===== src/rtl/load_store_unit_if.sv =====
// Request, data-memory and response signal bundle for the load/store unit.
// slave is the unit itself; master is whatever drives requests, models memory and takes responses.
interface load_store_unit_if;
    logic        req_valid;
    logic        req_ready;
    logic        is_load;
    logic        is_store;
    logic [31:0] base;
    logic [31:0] offset;
    logic [31:0] store_data;
    logic [2:0]  funct3;
    logic [4:0]  rd;

    logic [31:0] mem_addr;
    logic [31:0] mem_value;
    logic [2:0]  mem_funct3;
    logic        mem_read;
    logic        mem_write;
    logic [31:0] mem_data;

    logic        resp_valid;
    logic        resp_ready;
    logic [31:0] resp_data;
    logic [4:0]  resp_rd;
    logic        resp_fault;

    modport slave (
        input  req_valid, is_load, is_store, base, offset, store_data, funct3, rd,
        output req_ready,
        output mem_addr, mem_value, mem_funct3, mem_read, mem_write,
        input  mem_data,
        output resp_valid, resp_data, resp_rd, resp_fault,
        input  resp_ready
    );

    modport master (
        output req_valid, is_load, is_store, base, offset, store_data, funct3, rd,
        input  req_ready,
        input  mem_addr, mem_value, mem_funct3, mem_read, mem_write,
        output mem_data,
        input  resp_valid, resp_data, resp_rd, resp_fault,
        output resp_ready
    );
endinterface


===== src/rtl/load_store_unit.sv =====
// Single-outstanding load/store unit with fault checks; MISALIGN_TRAP_EN adds alignment faults.
// Latency from acceptance to resp_valid: load 3, store 2, fault 1 cycle.
// Backpressure: one request in flight; req_ready only in IDLE, response held until resp_ready.
module load_store_unit #(
    parameter int MEMSIZE = 64
) (
    input  logic              clk,
    input  logic              rst,
    load_store_unit_if.slave  lsu
);

    typedef enum logic [1:0] {
        IDLE   = 2'd0,
        ACCESS = 2'd1,
        WAIT   = 2'd2,
        RESP   = 2'd3
    } state_t;

    state_t      r_state;
    state_t      w_next;

    logic [31:0] r_ea;
    logic [31:0] r_store_data;
    logic [2:0]  r_funct3;
    logic        r_is_load;
    logic        r_is_store;
    logic [31:0] r_resp_data;
    logic [4:0]  r_resp_rd;
    logic        r_resp_fault;

    logic [31:0] w_ea;
    logic        w_accept;
    logic        w_range_flt;
    logic        w_type_flt;
    logic        w_f3_flt;
    logic        w_mis_flt;
    logic        w_fault;
    logic        w_access;

    assign w_ea        = lsu.base + lsu.offset;
    assign w_accept    = lsu.req_valid && (r_state == IDLE);
    assign w_range_flt = (w_ea >= 32'(MEMSIZE));
    assign w_type_flt  = (lsu.is_load == lsu.is_store);
    assign w_f3_flt    = (lsu.is_load && ((lsu.funct3 == 3'd3) || (lsu.funct3 == 3'd6) ||
                                          (lsu.funct3 == 3'd7))) ||
                         (lsu.is_store && (lsu.funct3 > 3'd2));
`ifdef MISALIGN_TRAP_EN
    assign w_mis_flt   = (((lsu.funct3 == 3'd1) || (lsu.funct3 == 3'd5)) && w_ea[0]) ||
                         ((lsu.funct3 == 3'd2) && (w_ea[1:0] != 2'b00));
`else
    assign w_mis_flt   = 1'b0;
`endif
    assign w_fault     = w_range_flt || w_type_flt || w_f3_flt || w_mis_flt;

    always_ff @(posedge clk or posedge rst) begin
        if (rst) begin
            r_state <= IDLE;
        end else begin
            r_state <= w_next;
        end
    end

    always_comb begin
        w_next = r_state;
        case (r_state)
            IDLE:    if (w_accept) w_next = w_fault ? RESP : ACCESS;
            ACCESS:  w_next = r_is_load ? WAIT : RESP;
            WAIT:    w_next = RESP;
            RESP:    if (lsu.resp_ready) w_next = IDLE;
            default: w_next = IDLE;
        endcase
    end

    // Response payload is cleared at acceptance so faults and stores return zero data.
    always_ff @(posedge clk or posedge rst) begin
        if (rst) begin
            r_ea         <= '0;
            r_store_data <= '0;
            r_funct3     <= '0;
            r_is_load    <= 1'b0;
            r_is_store   <= 1'b0;
            r_resp_data  <= '0;
            r_resp_rd    <= '0;
            r_resp_fault <= 1'b0;
        end else if (w_accept) begin
            r_ea         <= w_ea;
            r_store_data <= lsu.store_data;
            r_funct3     <= lsu.funct3;
            r_is_load    <= lsu.is_load;
            r_is_store   <= lsu.is_store;
            r_resp_data  <= '0;
            r_resp_rd    <= lsu.rd;
            r_resp_fault <= w_fault;
        end else if (r_state == WAIT) begin
            r_resp_data  <= lsu.mem_data;
        end
    end

    // Memory drive is decoded from state so a reset drops it without waiting for a clock.
    assign w_access       = (r_state == ACCESS);
    assign lsu.mem_read   = w_access && r_is_load;
    assign lsu.mem_write  = w_access && r_is_store;
    assign lsu.mem_addr   = w_access ? r_ea         : 32'd0;
    assign lsu.mem_value  = w_access ? r_store_data : 32'd0;
    assign lsu.mem_funct3 = w_access ? r_funct3     : 3'd0;

    assign lsu.req_ready  = (r_state == IDLE);
    assign lsu.resp_valid = (r_state == RESP);
    assign lsu.resp_data  = r_resp_data;
    assign lsu.resp_rd    = r_resp_rd;
    assign lsu.resp_fault = r_resp_fault;

endmodule


===== src/flat_wrapper.sv =====
// flat-port wrapper written by rule: the top's interface ports become plain ports
module load_store_unit_flat 
#(
    parameter int MEMSIZE = 64
)
  (clk, rst, lsu_req_valid, lsu_is_load, lsu_is_store, lsu_base, lsu_offset, lsu_store_data, lsu_funct3, lsu_rd, lsu_req_ready, lsu_mem_addr, lsu_mem_value, lsu_mem_funct3, lsu_mem_read, lsu_mem_write, lsu_mem_data, lsu_resp_valid, lsu_resp_data, lsu_resp_rd, lsu_resp_fault, lsu_resp_ready);
  load_store_unit_if lsu_i ();
  input  logic clk;
  input  logic rst;
  input wire logic [$bits(lsu_i.req_valid)-1:0] lsu_req_valid;
  input wire logic [$bits(lsu_i.is_load)-1:0] lsu_is_load;
  input wire logic [$bits(lsu_i.is_store)-1:0] lsu_is_store;
  input wire logic [$bits(lsu_i.base)-1:0] lsu_base;
  input wire logic [$bits(lsu_i.offset)-1:0] lsu_offset;
  input wire logic [$bits(lsu_i.store_data)-1:0] lsu_store_data;
  input wire logic [$bits(lsu_i.funct3)-1:0] lsu_funct3;
  input wire logic [$bits(lsu_i.rd)-1:0] lsu_rd;
  output wire logic [$bits(lsu_i.req_ready)-1:0] lsu_req_ready;
  output wire logic [$bits(lsu_i.mem_addr)-1:0] lsu_mem_addr;
  output wire logic [$bits(lsu_i.mem_value)-1:0] lsu_mem_value;
  output wire logic [$bits(lsu_i.mem_funct3)-1:0] lsu_mem_funct3;
  output wire logic [$bits(lsu_i.mem_read)-1:0] lsu_mem_read;
  output wire logic [$bits(lsu_i.mem_write)-1:0] lsu_mem_write;
  input wire logic [$bits(lsu_i.mem_data)-1:0] lsu_mem_data;
  output wire logic [$bits(lsu_i.resp_valid)-1:0] lsu_resp_valid;
  output wire logic [$bits(lsu_i.resp_data)-1:0] lsu_resp_data;
  output wire logic [$bits(lsu_i.resp_rd)-1:0] lsu_resp_rd;
  output wire logic [$bits(lsu_i.resp_fault)-1:0] lsu_resp_fault;
  input wire logic [$bits(lsu_i.resp_ready)-1:0] lsu_resp_ready;
  assign lsu_i.req_valid = lsu_req_valid;
  assign lsu_i.is_load = lsu_is_load;
  assign lsu_i.is_store = lsu_is_store;
  assign lsu_i.base = lsu_base;
  assign lsu_i.offset = lsu_offset;
  assign lsu_i.store_data = lsu_store_data;
  assign lsu_i.funct3 = lsu_funct3;
  assign lsu_i.rd = lsu_rd;
  assign lsu_req_ready = lsu_i.req_ready;
  assign lsu_mem_addr = lsu_i.mem_addr;
  assign lsu_mem_value = lsu_i.mem_value;
  assign lsu_mem_funct3 = lsu_i.mem_funct3;
  assign lsu_mem_read = lsu_i.mem_read;
  assign lsu_mem_write = lsu_i.mem_write;
  assign lsu_i.mem_data = lsu_mem_data;
  assign lsu_resp_valid = lsu_i.resp_valid;
  assign lsu_resp_data = lsu_i.resp_data;
  assign lsu_resp_rd = lsu_i.resp_rd;
  assign lsu_resp_fault = lsu_i.resp_fault;
  assign lsu_i.resp_ready = lsu_resp_ready;
  load_store_unit #(.MEMSIZE(MEMSIZE)) u_core (.clk(clk), .rst(rst), .lsu(lsu_i));
endmodule

===== config.mk =====
export PLATFORM = asap7
export DESIGN_NAME = load_store_unit_flat
export DESIGN_NICKNAME = d
export VERILOG_FILES = /design/src/rtl/load_store_unit_if.sv /design/src/rtl/load_store_unit.sv /design/src/flat_wrapper.sv
export SDC_FILE = /design/constraint.sdc
export NUM_CORES = 1
export LEC_CHECK = 0
export BUFFER_PORTS_ARGS = -buffer_cell BUFx3_ASAP7_75t_R
export CORE_ASPECT_RATIO = 1.25
export CORE_MARGIN = 1.5
export CORE_UTILIZATION = 31
export CORNER = TC
export DETAILED_ROUTE_END_ITERATION = 16
export PLACE_DENSITY_LB_ADDON = 0.25
export SLEW_MARGIN = 20
export SYNTH_ARGS = -nofsm -noshare
export SYNTH_HDL_FRONTEND = slang
export SYNTH_SLANG_ARGS = --single-unit
export TNS_END_PERCENT = 100

===== constraint.sdc =====
# times in ps, capacitances in fF
create_clock -name clk -period 640 [get_ports clk]
set_input_delay 32 -clock clk [delete_from_list [all_inputs] [get_ports clk]]
set_output_delay 32 -clock clk [all_outputs]
set_load 2 [all_outputs]

===== asap7_excerpts/config.mk =====
# Some lines of asap7/config.mk
# The design's config.mk overrides what is set with ?=.
export DONT_USE_CELLS          = *x1p*_ASAP7* *xp*_ASAP7*
export DONT_USE_CELLS          += SDF* ICG*
export IO_PLACER_H             ?= M4
export IO_PLACER_V             ?= M5
export MIN_ROUTING_LAYER       ?= M2
export MIN_CLK_ROUTING_LAYER   ?= M4
export MAX_ROUTING_LAYER       ?= M7

===== asap7_excerpts/tech.lef =====
# Some lines of asap7/lef/asap7_tech_1x_201209.lef
LAYER M2
  TYPE ROUTING ;
  DIRECTION HORIZONTAL ;
  WIDTH 0.018 ;
  PITCH 0.045 0.036 ;
END M2
LAYER M3
  TYPE ROUTING ;
  DIRECTION VERTICAL ;
  PITCH 0.036 ;
  WIDTH 0.018 ;
END M3
LAYER M4
  TYPE ROUTING ;
  DIRECTION HORIZONTAL ;
  PITCH 0.048 ;
  WIDTH 0.024 ;
END M4
LAYER M5
  TYPE ROUTING ;
  DIRECTION VERTICAL ;
  PITCH 0.048 ;
  WIDTH 0.024 ;
END M5
LAYER M6
  TYPE ROUTING ;
  DIRECTION HORIZONTAL ;
  PITCH 0.064 ;
  WIDTH 0.032 ;
END M6
LAYER M7
  TYPE ROUTING ;
  DIRECTION VERTICAL ;
  PITCH 0.064 ;
  WIDTH 0.032 ;
  TYPE ROUTING ;
  DIRECTION VERTICAL ;
END M7
# Some lines of asap7/lef/asap7sc7p5t_28_R_1x_220121a.lef
SITE asap7sc7p5t
  CLASS CORE ;
  SIZE 0.054 BY 0.270 ;
END asap7sc7p5t

===== asap7_excerpts/setRC.tcl =====
# Some lines of asap7/setRC.tcl
# Resistance in kohm and capacitance in fF, per um of wire. Final timing uses extracted values instead.
set_layer_rc -layer M2 -resistance 4.62311E-02 -capacitance 1.84542E-01
set_layer_rc -layer M3 -resistance 3.63251E-02 -capacitance 1.53955E-01
set_layer_rc -layer M4 -resistance 2.03083E-02 -capacitance 1.89434E-01
set_layer_rc -layer M5 -resistance 1.93005E-02 -capacitance 1.71593E-01
set_layer_rc -layer M6 -resistance 1.18619E-02 -capacitance 1.76146E-01
set_layer_rc -layer M7 -resistance 1.25311E-02 -capacitance 1.47030E-01
set_wire_rc -signal -resistance 3.23151E-02 -capacitance 1.73323E-01
set_wire_rc -clock -resistance 5.13971E-02 -capacitance 1.44549E-01

===== asap7_excerpts/cells.lib =====
/* Excerpt of the cell library that the flow read, with its values unchanged. It holds, for a
   selection of cell families, the type with the most instances after synthesis of run 1. Some cells
   of the worst setup path after synthesis of run 1 are included. Some of that path's arcs have
   their delay table, with only the index points near the path's slews and loads. Of an arc's
   conditions, only those that set its delay on the path are kept. All files have the units and
   conditions of the first. Everything else is left out. */
/* asap7/lib/NLDM/asap7sc7p5t_AO_RVT_TT_nldm_211120.lib.gz */
library (asap7sc7p5t_AO_RVT_TT_nldm_211120) {
  delay_model : table_lookup;
  capacitive_load_unit (1,ff);
  leakage_power_unit : "1pW";
  time_unit : "1ps";
  voltage_unit : "1V";
  nom_temperature : 25;
  nom_voltage : 0.7;
  operating_conditions (PVT_0P7V_25C) {
    process : 1;
    temperature : 25;
    voltage : 0.7;
  }
  lu_table_template (delay_template_7x7_x1) {
    variable_1 : input_net_transition;
    variable_2 : total_output_net_capacitance;
  }
  cell (AOI211x1_ASAP7_75t_R) {
    area : 0.17496;
    pin (Y) {
      direction : output;
      function : "(!A1 * !B * !C) + (!A2 * !B * !C)";
      timing () {
        related_pin : "A2";
        timing_sense : negative_unate;
        timing_type : combinational;
        cell_fall (delay_template_7x7_x1) {
          index_1 ("20, 40");
          index_2 ("2.88, 5.76");
          values ( \
            "32.1728, 48.5665", \
            "38.8025, 55.4117" \
          );
        }
      }
    }
    pin (A1) {
      direction : input;
      capacitance : 0.821352;
    }
    pin (A2) {
      direction : input;
      capacitance : 0.905058;
    }
    pin (B) {
      direction : input;
      capacitance : 0.880672;
    }
    pin (C) {
      direction : input;
      capacitance : 0.96419;
    }
  }
}
/* asap7/lib/NLDM/asap7sc7p5t_OA_RVT_TT_nldm_211120.lib.gz */
library (asap7sc7p5t_OA_RVT_TT_nldm_211120) {
  lu_table_template (delay_template_7x7_x1) {
    variable_1 : input_net_transition;
    variable_2 : total_output_net_capacitance;
  }
  cell (OA21x2_ASAP7_75t_R) {
    area : 0.10206;
    leakage_power () {
      value : 177.822;
    }
    pin (Y) {
      direction : output;
      function : "(A1 * B) + (A2 * B)";
    }
    pin (A1) {
      direction : input;
      capacitance : 0.554684;
    }
    pin (A2) {
      direction : input;
      capacitance : 0.584891;
    }
    pin (B) {
      direction : input;
      capacitance : 0.572654;
    }
  }
  cell (OA22x2_ASAP7_75t_R) {
    area : 0.1458;
    pin (Y) {
      direction : output;
      function : "(A1 * B1) + (A1 * B2) + (A2 * B1) + (A2 * B2)";
      timing () {
        related_pin : "B1";
        timing_sense : positive_unate;
        timing_type : combinational;
        when : "(A1 * A2 * !B2)";
        cell_fall (delay_template_7x7_x1) {
          index_1 ("10, 20");
          index_2 ("1.44, 2.88");
          values ( \
            "27.3442, 30.8742", \
            "29.9379, 33.4518" \
          );
        }
      }
    }
    pin (A1) {
      direction : input;
      capacitance : 0.547235;
    }
    pin (A2) {
      direction : input;
      capacitance : 0.585863;
    }
    pin (B1) {
      direction : input;
      capacitance : 0.500152;
    }
    pin (B2) {
      direction : input;
      capacitance : 0.554659;
    }
  }
}
/* asap7/lib/NLDM/asap7sc7p5t_SEQ_RVT_TT_nldm_220123.lib */
library (asap7sc7p5t_SEQ_RVT_TT_nldm_220123) {
  cell (DFFASRHQNx1_ASAP7_75t_R) {
    area : 0.37908;
    leakage_power () {
      value : 288.555;
    }
    pin (QN) {
      direction : output;
      function : "IQN";
    }
    pin (CLK) {
      direction : input;
      capacitance : 0.462899;
    }
    pin (D) {
      direction : input;
      capacitance : 0.561679;
    }
    pin (RESETN) {
      direction : input;
      capacitance : 0.73979;
    }
    pin (SETN) {
      direction : input;
      capacitance : 1.07945;
    }
    ff (IQN,IQNN) {
      clear : "!SETN";
      clocked_on : "CLK";
      next_state : "!D";
      preset : "!RESETN";
    }
  }
}
/* asap7/lib/NLDM/asap7sc7p5t_SIMPLE_RVT_TT_nldm_211120.lib.gz */
library (asap7sc7p5t_SIMPLE_RVT_TT_nldm_211120) {
  lu_table_template (delay_template_7x7_x1) {
    variable_1 : input_net_transition;
    variable_2 : total_output_net_capacitance;
  }
  cell (AND2x2_ASAP7_75t_R) {
    area : 0.08748;
    leakage_power () {
      value : 149.786;
    }
    pin (Y) {
      direction : output;
      function : "(A * B)";
      timing () {
        related_pin : "A";
        timing_sense : positive_unate;
        timing_type : combinational;
        cell_fall (delay_template_7x7_x1) {
          index_1 ("5, 10");
          index_2 ("1.44, 2.88, 5.76");
          values ( \
            "19.9919, 23.1239, 28.4419", \
            "21.725, 24.9537, 30.1952" \
          );
        }
      }
    }
    pin (A) {
      direction : input;
      capacitance : 0.483326;
    }
    pin (B) {
      direction : input;
      capacitance : 0.526322;
    }
  }
  cell (MAJx2_ASAP7_75t_R) {
    area : 0.13122;
    pin (Y) {
      direction : output;
      function : "(A * B) + (A * C) + (B * C)";
      timing () {
        related_pin : "C";
        timing_sense : positive_unate;
        timing_type : combinational;
        when : "(A * !B)";
        cell_rise (delay_template_7x7_x1) {
          index_1 ("40, 80");
          index_2 ("2.88, 5.76, 11.52");
          values ( \
            "34.9184, 41.3826, 53.2347", \
            "41.3613, 47.9161, 59.87" \
          );
        }
      }
    }
    pin (A) {
      direction : input;
      capacitance : 0.597618;
    }
    pin (B) {
      direction : input;
      capacitance : 1.12771;
    }
    pin (C) {
      direction : input;
      capacitance : 0.95901;
    }
  }
  cell (NAND2x1_ASAP7_75t_R) {
    area : 0.08748;
    leakage_power () {
      value : 91.2355;
    }
    pin (Y) {
      direction : output;
      function : "(!A) + (!B)";
    }
    pin (A) {
      direction : input;
      capacitance : 0.990183;
    }
    pin (B) {
      direction : input;
      capacitance : 0.990331;
    }
  }
  cell (NOR2x1_ASAP7_75t_R) {
    area : 0.08748;
    leakage_power () {
      value : 82.0628;
    }
    pin (Y) {
      direction : output;
      function : "(!A * !B)";
    }
    pin (A) {
      direction : input;
      capacitance : 1.00136;
    }
    pin (B) {
      direction : input;
      capacitance : 1.01718;
    }
  }
  cell (OR5x1_ASAP7_75t_R) {
    area : 0.11664;
    pin (Y) {
      direction : output;
      function : "(A) + (B) + (C) + (D) + (E)";
      timing () {
        related_pin : "D";
        timing_sense : positive_unate;
        timing_type : combinational;
        cell_fall (delay_template_7x7_x1) {
          index_1 ("10, 20, 40");
          index_2 ("0.72, 1.44, 2.88");
          values ( \
            "45.8259, 50.3696, 57.6235", \
            "47.8468, 52.3726, 59.6515", \
            "51.3961, 55.9351, 63.1926" \
          );
        }
      }
    }
    pin (A) {
      direction : input;
      capacitance : 0.516661;
    }
    pin (B) {
      direction : input;
      capacitance : 0.469667;
    }
    pin (C) {
      direction : input;
      capacitance : 0.468006;
    }
    pin (D) {
      direction : input;
      capacitance : 0.468636;
    }
    pin (E) {
      direction : input;
      capacitance : 0.505944;
    }
  }
}

### Word-level counts from Yosys, hierarchy flattened

Cells that the tools add are included.

| cells by class | value |
|---|---|
| $add $sub $neg | 1 |
| magnitude comparators | 2 |
| equality and inequality tests | 9 |
| muxes and demuxes | 10 |
| reductions and logical operators | 13 |

Operator list:

| kind | number |
|---|---|
| 2-to-1 mux 32 bit | 4 |
| adder 32 bit | 1 |
| >= comparator 32 x 7 -> 1 bit, second input constant | 1 |
| one-hot mux 2 bit (4 select lines) | 1 |
| equality test 3 bit, second input constant | 2 |
| 2-to-1 mux 2 bit | 3 |
| logical AND 1 bit | 5 |
| logical OR 1 bit | 5 |
| equality test 2 bit, second input constant | 2 |
| inequality test 2 x 1 -> 1 bit, second input constant | 2 |
| equality test 3 x 2 -> 1 bit, second input constant | 1 |
| > comparator 3 x 2 -> 1 bit, second input constant | 1 |
| 2-to-1 mux 3 bit | 1 |
| equality test 2 x 1 -> 1 bit, second input constant | 1 |
| zero test 2 bit | 1 |
| AND reduction 2 bit | 1 |
| nonzero test 2 bit | 1 |
| equality test 1 bit | 1 |
| 2-to-1 mux 1 bit | 1 |

| storage, ports and cells | value |
|---|---|
| bits in registers | 109 |
| bits of input ports | 142 |
| output and inout bits | 109 |
| word-level logic and storage cells | 44 |

### Logic depth before layout (Yosys ltp)

Gate-level depths: netlist of run 1.

| logic depth | value |
|---|---|
| depth after elaboration | 9 |
| depth in mapped cells | 11 |
| depth with buffers taken out | 11 |

### Least setup slack after synthesis of run 1

OpenSTA, ideal clock, no wires.

| timing path | value |
|---|---|
| path kind | input port to flip-flop |
| start | in lsu_offset[0] |
| end | reg u_core.r_resp_fault (netlist: u_core.lsu.resp_fault) |
| setup time | 8.6 ps |
| arrival time | 406.6 ps |
| data required time | 631.4 ps |
| path slack | 224.8 ps |
| stages | 11 |
| buffers on the path | 0 |
| cell sequence | AND2x2 -> FAx1 -> MAJx2 -> AOI211x1 -> OR3x1 -> AND4x1 -> OR4x1 -> OR5x1 -> OR5x1 -> OR5x1 -> OA22x2 |

| on the way | value |
|---|---|
| word-level cells in the longest chain between the ends | 4 |

Ends and longest elaborated chain:

| what | line | text |
|---|---|---|
| start, declared | flat_wrapper.sv:14 | `input wire logic [$bits(lsu_i.offset)-1:0] lsu_offset;` |
| adder 32 bit | load_store_unit.sv:40 | `assign w_ea = lsu.base + lsu.offset;` |
| >= comparator 32 x 7 -> 1 bit | load_store_unit.sv:42 | `assign w_range_flt = (w_ea >= 32'(MEMSIZE));` |
| logical OR 1 bit (2 in series) | load_store_unit.sv:53 | `assign w_fault = w_range_flt \|\| w_type_flt \|\| w_f3_flt \|\| w_mis_flt;` |
| end signal, assigned | load_store_unit.sv:93 | `r_resp_fault <= w_fault;` |
| end, declared | load_store_unit.sv:29 | `logic r_resp_fault;` |

No other way between the ends.
A chain may end at the register's enable or synchronous reset.

### Worst setup path after layout of run 1

| timing path | value |
|---|---|
| start | reg u_core.r_state[0] |
| end | out lsu_mem_addr[22] |

| on the way | value |
|---|---|
| word-level cells in the longest chain between the ends | 2 |

Ends and longest elaborated chain:

| what | line | text |
|---|---|---|
| start, declared | load_store_unit.sv:19 | `state_t r_state;` |
| start signal, assigned | load_store_unit.sv:59 | `r_state <= w_next;` |
| equality test 2 x 1 -> 1 bit | load_store_unit.sv:100 | `assign w_access = (r_state == ACCESS);` |
| 2-to-1 mux 32 bit | load_store_unit.sv:103 | `assign lsu.mem_addr = w_access ? r_ea : 32'd0;` |
| end, declared | flat_wrapper.sv:19 | `output wire logic [$bits(lsu_i.mem_addr)-1:0] lsu_mem_addr;` |

No other way between the ends.

### The excerpt's cells in the synthesized netlist of run 1

Cells by type:

| cell type | number | area (µm²) |
|---|---|---|
| DFFASRHQNx1 | 109 | 41.320 |
| NOR2x1 | 78 | 6.823 |
| OA21x2 | 76 | 7.757 |
| NAND2x1 | 76 | 6.648 |
| AND2x2 | 61 | 5.336 |
| MAJx2 | 21 | 2.756 |
| AOI211x1 | 4 | 0.700 |
| OR5x1 | 3 | 0.350 |
| OA22x2 | 2 | 0.292 |
| types not in the excerpt (32) | 353 | 37.893 |
| total | 783 | 109.875 |

### Slew, load and delay along the worst setup path after synthesis of run 1

OpenSTA, ideal clock, no wires.

| launch | value |
|---|---|
| path kind | input port to flip-flop |
| arrival at the input port | 32.0 ps |

Arc by arc:

| cell type | pins | edge in and out | input slew (ps) | fanout | load capacitance (fF) | cell delay (ps) | output arrival (ps) |
|---|---|---|---|---|---|---|---|
| AND2x2 | A->Y | fall->fall | 0.0 | 2 | 2.05 | 19.5 | 51.5 |
| FAx1 | CI->CON | fall->rise | 12.0 | 2 | 1.90 | 30.1 | 81.7 |
| MAJx2 | C->Y | rise->rise | 52.7 | 4 | 3.27 | 37.8 | 119.5 |
| AOI211x1 | A2->Y | rise->fall | 20.8 | 4 | 3.01 | 33.2 | 152.7 |
| OR3x1 | A->Y | fall->fall | 50.4 | 1 | 0.59 | 36.6 | 189.3 |
| AND4x1 | A->Y | fall->fall | 12.1 | 1 | 0.57 | 16.0 | 205.3 |
| OR4x1 | D->Y | fall->fall | 7.6 | 1 | 0.47 | 35.8 | 241.1 |
| OR5x1 | C->Y | fall->fall | 12.2 | 1 | 0.47 | 43.0 | 284.1 |
| OR5x1 | D->Y | fall->fall | 14.3 | 1 | 0.51 | 45.3 | 329.5 |
| OR5x1 | E->Y | fall->fall | 14.6 | 2 | 1.07 | 49.6 | 379.1 |
| OA22x2 | B1->Y | fall->fall | 18.8 | 1 | 0.56 | 27.5 | 406.6 |

| end of the path | value |
|---|---|
| arrival time | 406.6 ps |
| data required time | 631.4 ps |
| path slack | 224.8 ps |

==> results.py, run 1 <==
metrics = {
    "layout": {
        "drive_gt1_share_pct": 53.87,
        "nNetsFinal": 1418,
        "finish.instance_area_um2": 152.6,
        "regArea_um2": 41.32,
        "n_antenna_cell": 0,
        "final_cells": 1433,
        "fill_cells": 1814,
        "area_growth_pct": 38.89,
        "multi_input_area_um2": 63.41,
    },
    "cts": {
        "cts_tree": "built",
        "clockRootBuffer": "BUFx4",
        "ctsHoldBuffers": 153,
        "cts_made_buffers": 9,
        "path_clk_slew_ps": 35,
        "cts-htree-levels": 3,
        "cts_sinks": 109,
        "cts_buffer_depth": 2,
        "post-cts-setup-buffers": 0,
        "clk_latency_ps": 72,
        "post_cts_resize_count": 0,
    },
    "detailed_routing": {
        "routed_wl_mm": 3.060,
        "drc_errors": 0,
        "final_antenna_net_count": 0,
        "drtPass1Iterations": 4,
        "via_count": 9033,
        "routed_via_density": 6.304,
        "routedWlPerCell_um": 2.135,
        "drt-initial-drc-count": 198,
    },
    "critical_path": {
        "worstSetupPathType": "flop to primary output",
        "cp-end-kind": "primary output",
        "crit_required_ps": 608,
        "cp_max_fo": 39,
        "crit_arrival_ps": 403,
        "start_kind": "flop",
    },
    "place": {
        "port_buffers": 250,
        "dp_hpwl_mm": 2.363,
        "place_area_um2": 139.0,
        "detailedPlace.worstSlack_ps": 172.7,
        "place_congestion": 0.5527,
        "dp_cells": 1265,
    },
    "status": {
        "status": "completed",
    },
    "pwr": {
        "leakage_uw": 0.1139,
        "seqPwrFrac_pct": 33.9,
        "powerDensity_nw_per_um2": 7581,
        "p_clk_share_pct": 9.4,
        "p_int_uw": 701.4,
        "p_switching_uw": 455.5,
        "power_frac_comb_pct": 56.7,
        "switching_share_pct": 39.37,
        "total_power_uw": 1157,
        "vdd_drop_max_uv": 2151,
    },
    "timing": {
        "rsz0062_at_grt": "no",
        "post-route-period-util_pct": 67.92,
        "period_needed_ps": 434.7,
        "hold_viol": 0,
        "postLayoutSetupSlackWorst_ps": 205.3,
        "maxSlewHeadroom_pct": 26.58,
        "fin_setup_tns_ps": 0,
        "worst_pin_slew_ps": 234.9,
        "finalSetupViolCount": 0,
        "drv_slew": 0,
        "skew_ps": 6.017,
        "max_freq_mhz": 2300,
    },
    "grt": {
        "grt_max_degree": 73,
        "grt_overflow": 0,
        "grt_util_all_layers_pct": 7.698,
        "grt_pass1_vias": 8527,
        "grt_pass1_wl_mm": 4.702,
    },
    "yosys": {
        "synth-seq-cells": 109,
        "syn_area_per_cell_um2": 0.1403,
        "mappedNetlistArea_um2": 109.9,
        "synth.area.top_cells": "DFFASRHQNx1, OA21x2, NOR2x1",
        "synth.distinct_cells": 41,
        "yosysSeqAreaShare_pct": 37.61,
        "syn_inst": 783,
        "synth_top_area_cell": "DFFASRHQNx1",
        "yosysWarnings": 1,
        "synth_top_area_share_pct": 37.61,
    },
    "floorplanning": {
        "pin_count": 251,
        "fp.dieH_um": 24.05,
        "num_rows": 77,
        "die-area_um2": 477.1,
        "design.core.area_um2": 349.1,
        "start_util_pct": 31.47,
        "chipWidth_um": 19.84,
    },
    "run": {
        "maxCapViolCount": 0,
    },
    "hold_path": {
        "hold_path_class": "primary input to asynchronous set/reset pin",
    },
}
==> layout make-up <==
class	instances	area share, %
timing repair buffer	409	22.10
tap	154	2.943
clock buffer	9	0.6019
sequential	109	27.08
multi-input combinational	581	41.55
inverter	56	1.624
tie	109	3.124
clock inverter	6	0.9840
==> critical path: stages (launching register included) <==
cell and delay, ps:
DFFASRHQNx1 60, BUFx3 55, INVx1 32, NAND2x1 25, BUFx3 73, NOR2x1 34
BUFx3 29
==> logic make-up after synthesis <==
group | Yosys count | share of synthesized area [%]
AO/OA/AOI/OAI | 213 | 22.57
XOR/XNOR | 59 | 8.665
adder cells (fa/ha/maj) | 22 | 2.694
buffers and inverters | 92 | 4.644
flip-flops | 109 | 37.61
other | 1 | 0.03981
AND/OR/NAND/NOR | 287 | 23.78
==> cell usage in the layout (no fill, tap or decap), drive strengths merged, types with 2 or more instances in the layout <==
cell       synthesis  final
AND2              61     61
AND3              17     17
AND4               9      9
AO21              38     38
AO211              6      6
AO221              8      8
AO32              33     33
AOI21             15     15
AOI211             4      4
BUF               36    418
CKINVDC            0      4
DFFASRHQN        109    109
INV               56     58
MAJ               21     21
NAND2             76     76
NAND3              4      4
NOR2              78     78
NOR3               5      5
OA21              76     76
OA211             15     15
OA22               2      2
OA31               6      6
OAI21              5      5
OR2               18     18
OR3                7      7
OR4                8      8
OR5                3      3
TIEHI              1    109
XNOR2             24     24
XOR2              35     35
==> routing by layer <==
layer | wire, um | vias to the layer above | track usage, %
M2 | 1118 | 4872 | 16.23
M5 | 121 | 0 | 2.309
M4 | 305 | 109 | 3.051
M6 | 0 | 0 | 0
M3 | 1514 | 487 | 15.97
M1 | - | 3565 | -
M7 | 0 | - | 0
==> synth_stat cells <==
library cell / count
NAND2x1: 76
OA211x2: 15
NOR3x1: 5
AOI21x1: 15
AO32x1: 32
OAI21x1: 5
XNOR2x2: 22
AOI211x1: 4
OR4x1: 8
BUFx2: 34
OR3x1: 7
AND4x1: 9
FAx1: 1
OA22x2: 2
AND2x2: 61
AND3x1: 17
BUFx3: 2
AO21x1: 37
XOR2x1: 2
AND5x1: 1
AO32x2: 1
MAJx2: 21
AO211x2: 6
NOR2x1: 78
XOR2x2: 33
OA21x2: 76
INVx1: 56
AO21x2: 1
AO221x1: 8
AO222x2: 1
AOI221x1: 1
OR5x1: 3
XNOR2x1: 2
TIEHIx1: 1
OA221x2: 1
OA31x2: 6
OR2x2: 18
AO22x1: 1
DFFASRHQNx1: 109
NAND3x1: 4
OAI22x1: 1
==> per-stage QoR <==
step	util, %	hold slack [ps]
floorplan	-	42.67
global placement	39.82	57.82
detailed placement	39.82	57.91
CTS	43.71	2.256
global route	43.71	1.153
finish	43.71	3.395
==> state kept, by name, summed over array words and instances (netlist names) <==
name,cells
u_core.r_store_data,32
u_core.r_state,2
u_core.r_is_load,1
u_core.r_is_store,1
u_core.r_ea,32
u_core.lsu.resp_rd,5
u_core.lsu.resp_data,32
u_core.r_funct3,3
u_core.lsu.resp_fault,1
==> power groups by stage <==
stage | logic [uW] | registers [uW] | clock network, uW
2_1_floorplan | 439 | 395 | 0
3_3_place_gp | 642 | 400 | 0
3_5_place_dp | 644 | 401 | 0
4_1_cts | 662 | 394 | 112
5_1_grt | 690 | 399 | 118
6_report | 656 | 393 | 108
==> worst paths after layout <==
kind,from,end,slack (ps),cells after the start
min in group clk,lsu_offset[1],u_core.r_ea[1]$_DFFE_PP0P_,7,4
setup reg to reg,u_core.r_state[0]$_DFFE_PP0P_,u_core.r_store_data[2]$_DFFE_PP0P_,212,5
max in group asynchronous,rst,u_core.lsu.resp_data[10]$_DFFE_PP0P_,462,4
setup / recovery,u_core.r_state[0]$_DFFE_PP0P_,lsu_mem_addr[22],205,6
hold reg to reg,u_core.r_ea[1]$_DFFE_PP0P_,u_core.r_ea[1]$_DFFE_PP0P_,59,1
hold / removal,rst,u_core.lsu.resp_data[25]$_DFFE_PP0P_,3,3
Note: power is estimated with default switching activity, not from simulation.
==> run 2: changes to the inputs <==
- clock period: 640 -> 430 ps (I/O delays scaled with it)
==> run 2 against run 1 <==
Against the previous run:
- clock skew shrank 1.4 ps
- sequential cell count is the same
- final cell count grew 7.3%
- worst setup slack lost 170 ps
- routed wire length grew 2.5%
- power grew 57%
- first-iteration DRC count shrank 39%
- clock-buffer cell count grew 2
- critical endpoint is now u_core.lsu.resp_fault$_DFFE_PP0P_
- largest power group unchanged
==> results.py, run 2 (synthesis gave the netlist of run 1 again) <==
metrics = {
    "status": {
        "status": "completed",
    },
    "detailed_routing": {
        "wl_m4_um": 332,
        "drt-initial-drc-count": 120,
        "wl_m2_mm": 1.132,
        "final_antenna_net_count": 0,
        "drtPass1Iterations": 5,
        "routedWlPerCell_um": 2.040,
        "wl_m3_mm": 1.539,
        "routed_wl_mm": 3.138,
        "drc_errors": 0,
        "routed_via_density": 6.263,
        "via_count": 9632,
    },
    "grt": {
        "grt_util_all_layers_pct": 7.767,
        "grt_max_degree": 131,
        "grt_pass1_vias": 8880,
        "grt_overflow": 0,
        "grt_pass1_wl_mm": 4.773,
    },
    "place": {
        "port_buffers": 250,
        "dp_cells": 1295,
        "place_congestion": 0.5526,
        "dp_hpwl_mm": 2.374,
        "place_area_um2": 141.7,
    },
    "layout": {
        "n_antenna_cell": 0,
        "nNetsFinal": 1523,
        "area_growth_pct": 45.65,
        "finish.instance_area_um2": 160.0,
        "drive_gt1_share_pct": 57.37,
        "final_cells": 1538,
        "finish.utilization_pct": 45.83,
        "mostFrequentLayoutCells": "BUFx3, BUFx2, DFFASRHQNx1, TIEHIx1, NOR2x1",
        "final_common_cell": "BUFx3",
    },
    "critical_path": {
        "crit_arrival_ps": 463,
        "cp_max_fo": 4,
        "start_kind": "primary input",
        "worstSetupPathType": "primary input to flop",
        "crit_required_ps": 493,
        "cp-end-kind": "flop",
    },
    "floorplanning": {
        "num_rows": 77,
        "design.core.area_um2": 349.1,
        "chipWidth_um": 19.84,
        "start_util_pct": 31.47,
        "die-area_um2": 477.1,
        "pin_count": 251,
        "fp.dieH_um": 24.05,
    },
    "pwr": {
        "p_int_uw": 1131,
        "switching_share_pct": 37.93,
        "vdd_drop_max_uv": 2875,
        "power_frac_comb_pct": 59.0,
        "total_power_uw": 1822,
        "leakage_uw": 0.1235,
        "p_clk_share_pct": 8.9,
        "powerDensity_nw_per_um2": 11380,
        "seqPwrFrac_pct": 32.1,
        "p_switching_uw": 691.0,
    },
    "timing": {
        "post-route-period-util_pct": 92.87,
        "drv_slew": 0,
        "finalSetupViolCount": 0,
        "worst_pin_slew_ps": 225.9,
        "maxSlewHeadroom_pct": 29.41,
        "skew_ps": 4.663,
        "hold_viol": 0,
        "period_needed_ps": 399.3,
        "rsz0062_at_grt": "no",
        "max_freq_mhz": 2504,
    },
    "cts": {
        "cts_sinks": 109,
        "path_clk_slew_ps": 31,
        "cts-htree-levels": 3,
        "post_cts_resize_count": 0,
        "cts_made_buffers": 9,
        "cts_tree": "built",
        "clockRootBuffer": "BUFx4",
        "clk_latency_ps": 69,
        "cts_buffer_depth": 2,
    },
    "run": {
        "maxCapViolCount": 0,
    },
    "hold_path": {
        "hold_path_class": "primary input to asynchronous set/reset pin",
    },
}
[run 2: power groups by stage]
stage / combinational [uW] / sequential, uW / clock, uW
CTS: 1070 / 585 / 170
global placement: 971 / 594 / 0
floorplan: 654 / 587 / 0
finish: 1070 / 585 / 163
detailed placement: 973 / 596 / 0
global route: 1130 / 594 / 177
[run 2: area by class of cell]
class | count | area [um^2]
clock buffers | 11 | 1.327
clock inverters | 4 | 0.3645
fillers | 1822 | 189.1
inverters | 56 | 2.479
multi-input cells | 581 | 63.41
flip-flops and latches | 109 | 41.32
well taps | 154 | 4.491
tie cells | 109 | 4.768
repair buffers | 514 | 41.87
[run 2: worst paths after layout]
| check | from | endpoint | slack (ps) | depth (start not counted) |
|---|---|---|---|---|
| max | lsu_base[0] | u_core.lsu.resp_fault$_DFFE_PP0P_ | 31 | 13 |
| min | rst | u_core.r_store_data[29]$_DFFE_PP0P_ | 4 | 3 |
| max reg2reg | u_core.r_state[1]$_DFFE_PP0P_ | u_core.lsu.resp_fault$_DFFE_PP0P_ | 81 | 8 |
| min reg2reg | u_core.r_ea[0]$_DFFE_PP0P_ | u_core.r_ea[0]$_DFFE_PP0P_ | 59 | 1 |
| max in group asynchronous | rst | u_core.lsu.resp_data[24]$_DFFE_PP0P_ | 280 | 4 |
| min in group clk | lsu_offset[6] | u_core.r_ea[6]$_DFFE_PP0P_ | 7 | 5 |
[run 2: timing repair]
action | CTS | global route
hold buffers | 205 | 23
endpoints found under the hold margin | 124 | 23
setup buffers | 0 | 0
[run 2: per-layer routing]
| metal | global-route usage [%] | vias up |
|---|---|---|
| M1 | - | 3772 |
| M2 | 16.41 | 5174 |
| M3 | 16.06 | 561 |
| M4 | 2.928 | 123 |
| M5 | 2.526 | 2 |
| M6 | 0 | 0 |
| M7 | 0 | - |
[run 2: metrics by stage]
stage               worst slack [ps]  hold slack, ps  setup TNS, ps
finish                         30.65           4.393              0
global route                   16.01         -0.4592              0
CTS                            31.79          0.1016              0
detailed placement            -24.27           47.47         -46.54
global placement              -20.04           47.34         -38.33
floorplan                      25.32           32.17              0
[run 2: worst max-delay path: stages]
cell	delay (ps)
BUFx2	15
BUFx3	17
AND2x2	22
FAx1	33
MAJx2	41
AOI211x1	40
OR3x1	40
AND4x1	17
OR4x1	37
OR5x1	47
OR5x1	47
OR5x1	54
OA22x2	29
==> run 3: changes to the inputs <==
- CORE_UTILIZATION: 31 -> 35
- TNS_END_PERCENT: 100 -> 20
==> run 3 against run 2 <==
Against the previous run:
- sequential power hardly changed
- routed wire length is 2.8% lower
- critical path depth is 7 lower
- sequential cell count stayed put
- clock-buffer cell count is 2 higher
- global-route usage is 0.56 points higher
- clock skew is 0.81 ps lower
- via count is 1.5% lower
- worst setup slack worse by 5.2 ps
==> results.py, run 3 (synthesis gave the netlist of run 1 again) <==
metrics = {
    "floorplanning": {
        "num_rows": 72,
        "pin_count": 251,
        "start_util_pct": 35.72,
        "die-area_um2": 429.9,
        "fp.dieH_um": 22.81,
        "design.core.area_um2": 307.6,
        "chipWidth_um": 18.85,
    },
    "place": {
        "dp_hpwl_mm": 2.274,
        "port_buffers": 250,
        "place_area_um2": 141.7,
        "place_congestion": 0.5306,
    },
    "timing": {
        "drv_slew": 0,
        "max_freq_mhz": 2472,
        "whs_ps": 6.341,
        "rsz0062_at_grt": "no",
        "post-route-period-util_pct": 94.07,
        "finalSetupViolCount": 0,
        "worst_pin_slew_ps": 199.4,
        "maxSlewHeadroom_pct": 37.68,
        "skew_ps": 3.853,
        "period_needed_ps": 404.5,
        "hold_viol": 0,
    },
    "cts": {
        "path_clk_slew_ps": 31,
        "clockRootBuffer": "BUFx4",
        "cts_sinks": 109,
        "cts_buffer_depth": 2,
        "cts_made_buffers": 9,
        "cts_tree": "built",
        "post-cts-setup-buffers": 0,
        "clk_latency_ps": 67,
        "cts-htree-levels": 3,
    },
    "layout": {
        "area_growth_pct": 44.36,
        "final_common_cell": "BUFx3",
        "n_antenna_cell": 0,
        "drive_gt1_share_pct": 56.62,
        "finish.utilization_pct": 51.57,
        "finish.instance_area_um2": 158.6,
        "mostFrequentLayoutCells": "BUFx3, BUFx2, DFFASRHQNx1, TIEHIx1, NOR2x1",
        "nNetsFinal": 1498,
    },
    "grt": {
        "grt_util_all_layers_pct": 8.326,
        "grt_pass1_vias": 8968,
        "grt_pass1_wl_mm": 4.708,
        "grt_overflow": 0,
        "grt_max_degree": 80,
    },
    "critical_path": {
        "worstSetupPathType": "flop to primary output",
        "cp-end-kind": "primary output",
        "cp_max_fo": 56,
        "start_kind": "flop",
        "crit_arrival_ps": 383,
        "crit_required_ps": 409,
    },
    "detailed_routing": {
        "wl_m2_mm": 1.098,
        "drtPass1Iterations": 4,
        "drt-initial-drc-count": 240,
        "routed_wl_mm": 3.051,
        "routedWlPerCell_um": 2.029,
        "drc_errors": 0,
        "via_count": 9484,
        "wl_m4_um": 296,
        "final_antenna_net_count": 0,
        "routed_via_density": 6.306,
        "wl_m3_mm": 1.528,
    },
    "pwr": {
        "power_frac_comb_pct": 57.1,
        "leakage_uw": 0.1223,
        "vdd_drop_max_uv": 4560,
        "p_switching_uw": 675.3,
        "p_clk_share_pct": 9.9,
        "total_power_uw": 1778,
        "switching_share_pct": 37.98,
        "powerDensity_nw_per_um2": 11210,
        "p_int_uw": 1103,
        "seqPwrFrac_pct": 32.9,
    },
    "status": {
        "status": "completed",
    },
    "run": {
        "maxCapViolCount": 0,
    },
    "hold_path": {
        "hold_path_class": "primary input to flop",
    },
}
-- run 3: cell types whose count changed in the layout (fill, tap and decap cells not counted), sizes merged --
| cell | before | now |
|---|---|---|
| CKINVDC | 0 | 1 |
| BUF | 525 | 502 |
| INV | 60 | 58 |
-- run 3: worst paths after layout --
check	end	depth (start not counted)	startpoint	slack (ps)
max	lsu_mem_value[17]	6	u_core.r_state[0]$_DFFE_PP0P_	26
min	u_core.lsu.resp_data[30]$_DFFE_PP0P_	4	lsu_mem_data[30]	6
max reg2reg	u_core.lsu.resp_fault$_DFFE_PP0P_	8	u_core.r_state[0]$_DFFE_PP0P_	83
min reg2reg	u_core.r_ea[1]$_DFFE_PP0P_	1	u_core.r_ea[1]$_DFFE_PP0P_	58
max in group asynchronous	u_core.r_store_data[17]$_DFFE_PP0P_	5	rst	275
min in group asynchronous	u_core.lsu.resp_data[22]$_DFFE_PP0P_	4	rst	12
-- run 3: critical path, stage by stage (launching register included) --
cell and delay, ps:
DFFASRHQNx1 64, BUFx3 53, INVx1 30, NAND2x1 28
BUFx6f 55, NOR2x1 30, BUFx3 28
-- run 3: what timing repair did --
action                                 in CTS  in global routing
gates resized for setup                     0                  0
endpoints found under the hold margin     127                 29
hold buffers                              174                 29
-- run 3: final cells by class --
cell class,instances,area (um^2)
fillers,1625,149.0
multi-input cells,581,63.41
flip-flops and latches,109,41.32
repair buffers,489,40.28
tie cells,109,4.768
well taps,144,4.199
inverters,56,2.479
clock buffers,13,1.677
clock inverters,3,0.4811
-- run 3: power by group through the flow --
stage / clock network (uW) / logic, uW / registers [uW]
floorplan: 0 / 654 / 587
global placement: 0 / 962 / 594
detailed placement: 0 / 965 / 596
CTS: 181 / 1010 / 585
global route: 190 / 1070 / 594
finish: 176 / 1020 / 586
-- run 3: per-stage QoR --
stage          instances  setup TNS, ps  setup WS, ps
4_1_cts             1475              0         26.52
5_1_grt             1504              0         5.709
3_3_place_gp        1285         -30.14        -16.16
6_report            1504              0         25.50
2_1_floorplan        891              0         25.32
3_5_place_dp        1285         -29.95        -15.80
-- run 3: routing by layer --
metal | global-route usage (%) | part of all wire (%) | vias up
M7 | 0 | 0 | -
M6 | 0 | 0 | 0
M5 | 2.934 | 4.2 | 0
M4 | 2.734 | 9.7 | 122
M3 | 16.97 | 50 | 556
M2 | 17.94 | 36 | 5081
M1 | - | - | 3725
